### src/rtl/input_divider_ctrl.sv
// input_divider_ctrl
//   Sequencer owning the control pins of input_divider. A configuration is
//   accepted over cfg_valid/cfg_ready, then the divider is gated, the new
//   settings are applied after a settle delay, and the enable is restored
//   after a second settle delay. Optional measurement window counts rising
//   edges of div_out.
//
// Optional feature macro: INPUT_DIVIDER_CTRL_MEAS_EN (MEAS state, div_out
//   synchronizer, edge counter). Undefined: div_en_meas and meas_count tie 0.
//
// Ports:
//   clk, rstb            clock, asynchronous active-low reset
//   cfg_valid/cfg_ready  request handshake (ready only in IDLE)
//   cfg_*                requested divider settings
//   div_*                registered divider control pins
//   div_out              divider output (asynchronous to clk)
//   done                 one-cycle pulse at end of sequence
//   meas_count           rising edges of div_out seen in last window
module input_divider_ctrl #(
  parameter int N_SETTLE = 8,
  parameter int N_MEAS   = 64,
  parameter int CNT_W    = 8
) (
  input  logic             clk,
  input  logic             rstb,
  input  logic             cfg_valid,
  output logic             cfg_ready,
  input  logic             cfg_en,
  input  logic [2:0]       cfg_ndiv,
  input  logic             cfg_bypass_div,
  input  logic             cfg_bypass_div2,
  input  logic             cfg_sel_clk_source,
  output logic             div_en,
  output logic [2:0]       div_ndiv,
  output logic             div_bypass_div,
  output logic             div_bypass_div2,
  output logic             div_sel_clk_source,
  output logic             div_en_meas,
  input  logic             div_out,
  output logic             done,
  output logic [CNT_W-1:0] meas_count
);

  // Sequencing counter is sized from the delays themselves so that a narrow
  // edge counter (small CNT_W) still gets the full measurement window.
  localparam int MAX_DLY = (N_SETTLE > N_MEAS) ? N_SETTLE : N_MEAS;
  localparam int TW      = $clog2(MAX_DLY + 1);
  localparam logic [TW-1:0] SETTLE_M1 = TW'(N_SETTLE - 1);
`ifdef INPUT_DIVIDER_CTRL_MEAS_EN
  localparam logic [TW-1:0] MEAS_M1   = TW'(N_MEAS - 1);
`endif

  typedef enum logic [2:0] {
    S_IDLE,
    S_WAIT_OFF,
    S_WAIT_ON,
    S_MEAS,
    S_DONE
  } state_t;

  state_t         state_q, state_d;
  logic [TW-1:0]  cnt_q, cnt_d;
  logic           load_shadow, apply_cfg, restore_en, meas_end;

  logic           sh_en, sh_bypass_div, sh_bypass_div2, sh_sel_clk_source;
  logic [2:0]     sh_ndiv;

  assign cfg_ready = (state_q == S_IDLE);

  always_ff @(posedge clk or negedge rstb) begin
    if (!rstb) begin
      state_q <= S_IDLE;
      cnt_q   <= '0;
    end else begin
      state_q <= state_d;
      cnt_q   <= cnt_d;
    end
  end

  always_comb begin
    state_d     = state_q;
    cnt_d       = cnt_q;
    load_shadow = 1'b0;
    apply_cfg   = 1'b0;
    restore_en  = 1'b0;
    meas_end    = 1'b0;
    case (state_q)
      S_IDLE: begin
        if (cfg_valid) begin
          load_shadow = 1'b1;
          cnt_d       = SETTLE_M1;
          state_d     = S_WAIT_OFF;
        end
      end
      S_WAIT_OFF: begin
        if (cnt_q == '0) begin
          apply_cfg = 1'b1;
          cnt_d     = SETTLE_M1;
          state_d   = S_WAIT_ON;
        end else begin
          cnt_d = cnt_q - 1'b1;
        end
      end
      S_WAIT_ON: begin
        if (cnt_q == '0) begin
          restore_en = 1'b1;
`ifdef INPUT_DIVIDER_CTRL_MEAS_EN
          cnt_d   = MEAS_M1;
          state_d = S_MEAS;
`else
          state_d = S_DONE;
`endif
        end else begin
          cnt_d = cnt_q - 1'b1;
        end
      end
      S_MEAS: begin
        if (cnt_q == '0) begin
          meas_end = 1'b1;
          state_d  = S_DONE;
        end else begin
          cnt_d = cnt_q - 1'b1;
        end
      end
      S_DONE:  state_d = S_IDLE;
      default: state_d = S_IDLE;
    endcase
  end

  always_ff @(posedge clk or negedge rstb) begin
    if (!rstb) begin
      sh_en              <= 1'b0;
      sh_ndiv            <= '0;
      sh_bypass_div      <= 1'b0;
      sh_bypass_div2     <= 1'b0;
      sh_sel_clk_source  <= 1'b0;
      div_en             <= 1'b0;
      div_ndiv           <= '0;
      div_bypass_div     <= 1'b1;
      div_bypass_div2    <= 1'b1;
      div_sel_clk_source <= 1'b0;
      done               <= 1'b0;
    end else begin
      done <= (state_d == S_DONE);
      if (load_shadow) begin
        sh_en             <= cfg_en;
        sh_ndiv           <= cfg_ndiv;
        sh_bypass_div     <= cfg_bypass_div;
        sh_bypass_div2    <= cfg_bypass_div2;
        sh_sel_clk_source <= cfg_sel_clk_source;
        div_en            <= 1'b0;
      end
      if (apply_cfg) begin
        div_ndiv           <= sh_ndiv;
        div_bypass_div     <= sh_bypass_div;
        div_bypass_div2    <= sh_bypass_div2;
        div_sel_clk_source <= sh_sel_clk_source;
      end
      if (restore_en) begin
        div_en <= sh_en;
      end
    end
  end

`ifdef INPUT_DIVIDER_CTRL_MEAS_EN
  logic             sync1_q, sync2_q, hist_q;
  logic             edge_rise;
  logic [CNT_W-1:0] ecnt_q, ecnt_inc;

  assign edge_rise = sync2_q & ~hist_q;
  // Saturating increment; also feeds the latch so the last window cycle counts.
  assign ecnt_inc  = (edge_rise && (ecnt_q != '1)) ? ecnt_q + 1'b1 : ecnt_q;

  always_ff @(posedge clk or negedge rstb) begin
    if (!rstb) begin
      sync1_q     <= 1'b0;
      sync2_q     <= 1'b0;
      hist_q      <= 1'b0;
      ecnt_q      <= '0;
      div_en_meas <= 1'b0;
      meas_count  <= '0;
    end else begin
      sync1_q <= div_out;
      sync2_q <= sync1_q;
      hist_q  <= sync2_q;
      if (restore_en) begin
        ecnt_q      <= '0;
        div_en_meas <= 1'b1;
      end else if (state_q == S_MEAS) begin
        ecnt_q <= ecnt_inc;
        if (meas_end) begin
          meas_count  <= ecnt_inc;
          div_en_meas <= 1'b0;
        end
      end
    end
  end
`else
  logic unused_div_out;
  assign unused_div_out = div_out;
  assign div_en_meas    = 1'b0;
  assign meas_count     = '0;
`endif

endmodule

### config.mk
export PLATFORM = ihp-sg13g2
export DESIGN_NAME = input_divider_ctrl
export DESIGN_NICKNAME = d
export VERILOG_FILES = /design/src/rtl/input_divider_ctrl.sv
export SDC_FILE = /design/constraint.sdc
export NUM_CORES = 1
export LEC_CHECK = 0
export ABC_AREA = 1
export BUFFER_PORTS_ARGS = -buffer_cell sg13g2_buf_2
export CORE_AREA = 25 25 98 101
export CTS_BUF_LIST = sg13g2_buf_8
export CTS_CLUSTER_DIAMETER = 100
export DETAILED_ROUTE_END_ITERATION = 16
export DIE_AREA = 0 0 123 126
export PLACE_DENSITY = 0.71
export REMOVE_ABC_BUFFERS = 1
export SLEW_MARGIN = 20
export SYNTH_ARGS = -nofsm -noshare
export SYNTH_HDL_FRONTEND = slang
export SYNTH_SLANG_ARGS = --single-unit
### constraint.sdc
create_clock -name clk -period 1.2 [get_ports clk]
set_input_delay 0.18 -clock clk [delete_from_list [all_inputs] [get_ports clk]]
set_output_delay 0.18 -clock clk [all_outputs]
set_load 0.01 [all_outputs]
==> run summary, run 1 <==
Worst setup SP type: flop
placer congestion estimate: 0.515
crit share post-route: 94.4%
Tmin final: 1.13 ns
DR WL/cell: 21.9 µm
internal power: 2.33 mW
Gate power share: 30.3%
worst slack after detailed placement: 0.0243 ns
final HPWL from detailed placement: 2900 µm
Worst Reg-to-Reg Cells: 9
Hold WC Path Type: input pin to async pin
die area: 15,500 µm²
H-tree lvl count: 2
Chip Height: 126 µm
crit path max fanout: 8
Seq pwr share: 53.8%
chip width: 123 µm
Via density: 5.34
Layout Nets: 183
Synth cell types: 20
simple-gate portion of the synthesized area: 23.2%
syn avg cell area: 15.7 µm²
Post-Syn Instances: 134
number of max-cap violations: 0
initial core utilization: 40.4%
Least-Margin Pin Slew: 0.233 ns
vias in the first global route: 927
critical path type: flop to flop
CP Data Arrival Time: 1.16 ns
Slew Limit Headroom: 90.7%
Most used DFF post-synth: dfrbpq_1
First-pass DRT Iterations: 4
switching portion of total power: 25.6%
sequential area share after synthesis: 55.9%
clock-pin slew on the worst setup and hold paths: 0.03 ns
status: completed
proportion of layout cells with a drive suffix above 1: 24.7%
RR Startpoint: cnt_q[1]
Yosys reg bits: 24
CTS Sinks: 24
port bufs: 18
setup violators final: 0
n_diodes: 0
largest family of logic cells by synthesized area: simple AND/OR/NAND/NOR gates
Antenna Violating Nets Remaining: 0
CTS tree: built
Fin. Hold Viols: 0
compound-gate portion of the synthesized area: 6.47%
tap cells: 0
largest net degree at the start of global routing: 9
1st-iter DRT viols: 33
Num CTS Buffers: 5
Routed WL: 3720 µm
first-pass GRT wire length: 5720 µm
Tot GR Track Use: 3.38%
power per cell area: 1240 nW/µm²
Area after DPL: 2300 µm²
Peak VDD IR: 6.44 mV
max-fanout violation count: 0
Area Growth Syn to Fin: 20.1%
Clock Tree Root: buf_8
max frequency: 883 MHz
unrepaired setup endpoints after global routing: yes
Clock Skew: 0.00180 ns
total number of vias: 908
core outline area: 5210 µm²
post-route cell area: 2530 µm²
drt drc: 0
final worst setup slack: 0.0677 ns
CP Capture Type: flop
antenna violations before repair: 0
clock share of power: 15.8%
reg-to-reg endpoint: cnt_q[3]
flop-to-flop setup slack: 0.07 ns
synth warn: 1
post-synthesis mux area share: 2.59%
Util after Layout: 48.6%
clk buf depth: 2
Max Slew Vio Count: 0
CP required: 1.23 ns
Fill cells: 314
Worst-Skew Late Latency: 0.14 ns
total gr overflow: 0
P_leak: 182 nW
Cell Area, Synth: 2100 µm²
row count: 19
Psw: 0.804 mW
I/O pin count: 29
xor and xnor area share after synthesis: 2.07%
-- critical path, stage by stage (launching register included) --
cell      delay (ns)
dfrbpq_2        0.18
nor2_2          0.08
nand3_1         0.13
nor3_2          0.15
nand3_1         0.18
nand2_2         0.09
buf_8           0.10
nor2b_2         0.03
nand2_2         0.03
nand2_2         0.05
-- sequential cells by signal (all words and copies together) (netlist names), 2 cells and up --
signal    count
cnt_q         7
div_ndiv      3
sh_ndiv       3
state_q       2
-- how the worst max path moves through the flow --
stage | end | cells after the start | slack [ns] | from
after floorplan | div_bypass_div | 5 | 0.09 | cnt_q[0]
after global placement | cnt_q[3] | 9 | 0.07 | cnt_q[0]
after detailed placement | cnt_q[3] | 9 | 0.02 | cnt_q[0]
after CTS | cnt_q[3] | 9 | 0.01 | cnt_q[0]
after global routing | cnt_q[3] | 9 | -0.02 | cnt_q[1]
final | cnt_q[3] | 9 | 0.07 | cnt_q[1]
-- power by group through the flow --
stage / clock network (mW) / registers, mW / logic (mW)
finish: 0.496 / 1.69 / 0.952
detailed placement: 0 / 1.71 / 0.803
CTS: 0.510 / 1.70 / 0.807
global placement: 0 / 1.70 / 0.767
floorplan: 0 / 1.70 / 0.516
global route: 0.535 / 1.72 / 1.07
-- cell usage after synthesis (2+ instances only) --
master	n	area share, %
nand2_1	32	11
dfrbpq_1	24	56
inv_1	15	3.9
buf_1	10	3.4
o21ai_1	10	4.3
nor2_1	7	2.4
nand3_1	6	2.6
nor2b_1	6	2.6
a21oi_1	5	2.2
nor3_1	4	1.7
mux2_1	3	2.6
xnor2_1	3	2.1
nor2_2	2	1.0
-- cells in the final DEF (no fill, tap or decap), types with 3 or more instances in the layout --
| master | count |
|---|---|
| tielo | 9 |
| dfrbpq_1 | 22 |
| a21oi_1 | 5 |
| nand2_2 | 6 |
| o21ai_1 | 10 |
| mux2_1 | 3 |
| buf_8 | 7 |
| nor3_1 | 4 |
| nor2_1 | 7 |
| buf_2 | 19 |
| inv_1 | 15 |
| nand3_1 | 6 |
| xnor2_1 | 3 |
| nor2b_2 | 4 |
| nand2_1 | 27 |
| buf_1 | 14 |
-- what timing repair did --
item	4_1_cts	5_1_grt
hold buffers	0	0
setup endpoints to repair	0	12
setup buffers	0	6
gates resized for setup	0	16
-- final cells by class --
| class | count | area, µm² | share of cell area, % |
|---|---|---|---|
| tie | 9 | 65.3 | 2.58 |
| timing repair buffer | 35 | 321 | 12.7 |
| sequential | 24 | 1180 | 46.7 |
| clock buffer | 5 | 118 | 4.67 |
| inverter | 16 | 88.9 | 3.52 |
| multi-input combinational | 81 | 755 | 29.9 |
-- cells by family (layout without fill, tap and decap cells) --
family	Yosys count	count (layout)
simple gates	60	60
buf+inv	28	56
flops	24	24
compound gates	15	15
xor+xnor	3	3
mux	3	3
other cells	1	9
-- through the flow --
step | total power [mW] | std cells | hold slack [ns] | setup TNS (ns)
global placement | 2.47 | 159 | 0.268 | 0
CTS | 3.02 | 164 | 0.212 | 0
finish | 3.14 | 170 | 0.216 | 0
global route | 3.33 | 170 | 0.214 | -0.0485
detailed placement | 2.51 | 159 | 0.266 | 0
floorplan | 2.21 | 130 | 0.258 | 0
-- metal layers --
metal	up-vias	track usage, %	routed length (µm)
Metal2	395	8.58	2050
Metal4	0	0	63
Metal5	-	0	0
Metal3	16	5.34	1610
Metal1	497	-	-
Power figures use the tool's default switching activity.
==> run 2, diff against run 1 <==
--- a/config.mk
+++ b/config.mk
@@ -9,11 +9,10 @@
 export BUFFER_PORTS_ARGS = -buffer_cell sg13g2_buf_2
 export CORE_AREA = 25 25 98 101
 export CTS_BUF_LIST = sg13g2_buf_8
-export CTS_CLUSTER_DIAMETER = 100
+export CTS_CLUSTER_DIAMETER = 40
 export DETAILED_ROUTE_END_ITERATION = 16
 export DIE_AREA = 0 0 123 126
 export PLACE_DENSITY = 0.71
-export REMOVE_ABC_BUFFERS = 1
 export SLEW_MARGIN = 20
 export SYNTH_ARGS = -nofsm -noshare
 export SYNTH_HDL_FRONTEND = slang
==> run summary, run 2 (same netlist as run 1, synthesis figures left out) <==
I/O pin count: 29
placed cell count: 159
die area: 15,500 µm²
First-pass DRT Iterations: 4
final non-filler cell total: 167
total number of vias: 875
proportion of layout cells with a drive suffix above 1: 21.0%
CP delay by family, top: simple AND/OR/NAND/NOR gates
status: completed
total gr overflow: 0
Max Slew Vio Count: 0
Fill cells: 319
final HPWL from detailed placement: 2800 µm
RR Startpoint: cnt_q[1]
tap cells: 0
Least-Margin Pin Slew: 0.237 ns
crit path max fanout: 6
drt drc: 0
Metal2 Routed Length: 2070 µm
vias in the first global route: 888
Worst setup SP type: flop
final worst setup slack: 0.0493 ns
DR WL/cell: 21.6 µm
Fin. Hold Viols: 0
clk buf depth: 2
wire length on Metal4: 98 µm
slowest CP cell: dfrbpq_2
CP Capture Type: flop
Tmin final: 1.15 ns
P_leak: 183 nW
Num CTS Buffers: 5
worst slack after detailed placement: 0.0862 ns
initial core utilization: 40.4%
power per cell area: 1240 nW/µm²
max-fanout violation count: 0
largest net degree at the start of global routing: 9
Area Growth Syn to Fin: 17.8%
flop-to-flop setup slack: 0.05 ns
Clock Tree Root: buf_8
Fin Hold WS: 0.220 ns
1st-iter DRT viols: 16
CTS tree: built
Worst-Skew Late Latency: 0.14 ns
Worst Reg-to-Reg Cells: 8
Largest regs: cnt_q (7), div_ndiv (3), sh_ndiv (3)
Metal3 routed WL: 1440 µm
clock-pin slew on the worst setup and hold paths: 0.03 ns
most frequent CP cell: nand3_1
Slew Limit Headroom: 90.6%
n_diodes: 0
Via density: 5.24
Tot GR Track Use: 3.36%
number of max-cap violations: 0
post-route cell area: 2480 µm²
H-tree lvl count: 2
Chip Height: 126 µm
row count: 19
Tot Pwr: 3.07 mW
most common cell after layout, fill and taps aside: nand2_1
Hold WC Path Type: input pin to flop
slowest stage delay, CP: 0.19 ns
Cells on Worst Hold Path: 3
core outline area: 5210 µm²
Util after Layout: 47.6%
Routed WL: 3600 µm
Layout Nets: 180
port bufs: 18
Peak VDD IR: 5.13 mV
critical path, cell by cell: nor2_2 -> nand3_1 -> nor3_2 -> nand3_1 -> nand2_2 -> buf_2 -> nand2_1 -> o21ai_1
reg-to-reg endpoint: cnt_q[2]
Area after DPL: 2330 µm²
CP required: 1.21 ns
setup tns final: 0 ns
critical path type: flop to flop
Largest register FFs: 7
antenna violations before repair: 0
hold path start: cfg_sel_clk_source
Post-CTS Hold Buffers: 0
Endpoint, Worst Hold: sh_sel_clk_source
setup violators final: 0
crit path launch: cnt_q[1]
buffer and inverter count on the worst path: 1
CTS Sinks: 24
first-pass GRT wire length: 5670 µm
Antenna Violating Nets Remaining: 0
max frequency: 869 MHz
largest reg by FF count: cnt_q
CP Data Arrival Time: 1.16 ns
most frequent cells in the layout: nand2_1, dfrbpq_1, buf_2, inv_1, buf_1
unrepaired setup endpoints after global routing: yes
placer congestion estimate: 0.480
crit share post-route: 95.9%
chip width: 123 µm
Clock Skew: 0.00341 ns
[run 2: cell types whose count changed in the layout (fill, tap and decap cells not counted), sizes merged]
| cell | delta |
|---|---|
| buf | -3 |
[run 2: how the worst max path moves through the flow]
stage	endpoint	slack, ns	cells past startpoint
after floorplan	cnt_q[2]	0.17	8
after global placement	cnt_q[2]	0.10	8
after detailed placement	cnt_q[4]	0.09	9
after CTS	cnt_q[2]	0.07	8
after global routing	cnt_q[2]	-0.04	8
final	cnt_q[2]	0.05	8
[run 2: what timing repair did]
| item | CTS | global route |
|---|---|---|
| setup buffers | 0 | 4 |
| setup endpoints to repair | 0 | 12 |
| endpoints found under the hold margin | 0 | 0 |
| resized for setup | 0 | 4 |
[run 2: layout make-up]
| class | count | area [µm²] | area share (%) |
|---|---|---|---|
| Inverter | 16 | 90.7 | 3.66 |
| Clock buffer | 5 | 118 | 4.75 |
| Tie cell | 9 | 65.3 | 2.63 |
| Multi-Input combinational cell | 81 | 729 | 29.4 |
| Timing Repair Buffer | 32 | 299 | 12.1 |
| Sequential cell | 24 | 1180 | 47.5 |
[run 2: power breakdown]
group | internal, mW | switching [mW] | total (mW)
clock network | 0.307 | 0.185 | 0.492
logic | 0.411 | 0.473 | 0.884
registers | 1.57 | 0.120 | 1.69
total | 2.29 | 0.777 | 3.07
[run 2: worst min-delay path, stage by stage]
cell     delay (ns)
buf_2          0.05
nor2_1         0.03
a21oi_1        0.04
[run 2: per-layer routing]
metal	GRT usage [%]	part of all wire (%)	up-vias
Metal4	0	2.7	0
Metal1	-	-	490
Metal5	0	0	-
Metal2	9.15	57	371
Metal3	4.85	40	14
==> run 3, diff against run 2 <==
--- a/config.mk
+++ b/config.mk
@@ -5,13 +5,12 @@
 export SDC_FILE = /design/constraint.sdc
 export NUM_CORES = 1
 export LEC_CHECK = 0
-export ABC_AREA = 1
 export BUFFER_PORTS_ARGS = -buffer_cell sg13g2_buf_2
-export CORE_AREA = 25 25 98 101
+export CORE_AREA = 25 25 97 100
 export CTS_BUF_LIST = sg13g2_buf_8
 export CTS_CLUSTER_DIAMETER = 40
 export DETAILED_ROUTE_END_ITERATION = 16
-export DIE_AREA = 0 0 123 126
+export DIE_AREA = 0 0 122 125
 export PLACE_DENSITY = 0.71
 export SLEW_MARGIN = 20
 export SYNTH_ARGS = -nofsm -noshare
==> run summary, run 3 <==
switching portion of total power: 21.7%
Gate power share: 21.6%
crit share post-route: 93.5%
Post-synth top cells: dfrbpq_1, mux2_1, buf_1
Seq pwr share: 59.7%
status: completed
Area Growth Syn to Fin: 14.9%
DR WL/cell: 26.2 µm
Clock Skew: 0.00185 ns
Yosys reg bits: 24
max frequency: 891 MHz
Chip Height: 125 µm
CP required: 1.21 ns
Antenna Violating Nets Remaining: 0
Psw: 0.577 mW
setup violators final: 0
final HPWL from detailed placement: 2760 µm
n_diodes: 0
Largest regs: cnt_q (7), div_ndiv (3), sh_ndiv (3)
Cell Area, Synth: 2040 µm²
ranking of synthesized cells by area: dfrbpq_1, mux2_1, buf_1
CP Data Arrival Time: 1.13 ns
Clock Tree Root: buf_8
port bufs: 18
power per cell area: 1140 nW/µm²
Largest register FFs: 7
first-pass GRT wire length: 5430 µm
total gr overflow: 0
most common cell after layout, fill and taps aside: dfrbpq_1
Peak VDD IR: 2.59 mV
setup tns final: 0 ns
placer congestion estimate: 0.497
max-fanout violation count: 0
post-cts repair resize count: 0
clock-pin slew on the worst setup and hold paths: 0.03 ns
syn avg cell area: 19.2 µm²
Tmin final: 1.12 ns
synth warn: 1
Num CTS Buffers: 5
internal power: 2.08 mW
largest net degree at the start of global routing: 9
unrepaired setup endpoints after global routing: no
critical path type: flop to flop
antenna violations before repair: 0
die area: 15,300 µm²
Least-Margin Pin Slew: 0.325 ns
I/O pin count: 29
Synth cell types: 26
Tot GR Track Use: 3.32%
xor and xnor area share after synthesis: 0%
most frequent cells in the layout: dfrbpq_1, buf_2, mux2_1, tielo, nor2_1
row count: 19
Post-CTS Hold Buffers: 0
Slew Limit Headroom: 87.0%
clock share of power: 18.7%
proportion of layout cells with a drive suffix above 1: 20.3%
number of max-cap violations: 0
simple-gate portion of the synthesized area: 16.5%
P_leak: 187 nW
Most used DFF post-synth: dfrbpq_1
Post-Syn Instances: 106
Yosys top cell area share: 57.7%
First-pass DRT Iterations: 4
count leader, synth: dfrbpq_1
CTS tree: built
CP Capture Type: flop
sequential area share after synthesis: 57.7%
core outline area: 5140 µm²
total number of vias: 773
chip width: 122 µm
initial core utilization: 39.7%
compound-gate portion of the synthesized area: 6.41%
Layout Nets: 146
largest reg by FF count: cnt_q
Via density: 5.81
Worst-Skew Late Latency: 0.14 ns
crit path max fanout: 8
Setup Fix Bufs, Post-CTS: 0
largest family of logic cells by synthesized area: simple AND/OR/NAND/NOR gates
Util after Layout: 45.6%
tap cells: 0
Hold WC Path Type: input pin to flop
vias in the first global route: 810
Worst setup SP type: flop
Fin. Hold Viols: 0
Routed WL: 3480 µm
1st-iter DRT viols: 68
CTS Sinks: 24
Max Slew Vio Count: 0
clk buf depth: 2
H-tree lvl count: 2
drt drc: 0
post-synthesis mux area share: 12.5%
top cell type by total area after synthesis: dfrbpq_1
-- run 3: layout make-up --
cell class                 instances  area, µm²
sequential                        24       1180
inverter                           7       38.1
timing repair buffer              26        223
clock buffer                       5        118
fill                             305       2800
tie                                9       65.3
multi-input combinational         62        720
-- run 3: logic make-up after synthesis --
kind of cell	Yosys count
AOI/OAI and AO/OA	13
buffers and inverters	19
DFF	24
muxes	14
other	1
and+or+nand+nor	35
-- run 3: power groups by stage --
stage,combinational (mW),sequential [mW],clock (mW)
2_1_floorplan,0.394,1.58,0
3_3_place_gp,0.553,1.59,0
3_5_place_dp,0.573,1.60,0
4_1_cts,0.582,1.59,0.510
5_1_grt,0.650,1.61,0.538
6_report,0.575,1.59,0.498
-- run 3: worst paths after layout --
path | from | endpoint | slack (ns) | cells after the start
max in group asynchronous | rstb | sh_en | 0.75 | 2
hold / removal | cfg_en | sh_en | 0.23 | 2
setup / recovery | cnt_q[0] | cnt_q[0] | 0.08 | 4
min in group asynchronous | rstb | sh_bypass_div2 | 0.41 | 2
hold reg to reg | sh_bypass_div | div_bypass_div | 0.27 | 1
setup reg to reg | cnt_q[0] | cnt_q[0] | 0.08 | 4
-- run 3: worst max-delay path, cell delays in order (launching register included) --
cell and delay [ns]:
dfrbpq_1 0.21, or4_1 0.29, or3_2 0.27, and3_1 0.14
a21oi_1 0.09
-- run 3: metrics by stage --
step	cells	power, mW	hold slack [ns]	setup slack (ns)	cell area, µm²
after floorplan	114	1.98	0.247	0.105	2100
after global placement	128	2.14	0.257	0.116	2220
after detailed placement	128	2.18	0.266	0.0968	2220
after CTS	133	2.69	0.228	0.0845	2340
after global routing	133	2.80	0.228	0.00338	2340
final	133	2.66	0.232	0.0781	2340
-- run 3: metal layers --
metal,GRT usage (%),vias up,wire length (µm)
Metal1,-,418,-
Metal2,8.74,340,1850
Metal3,4.93,15,1550
Metal4,0,0,81
Metal5,0,-,0
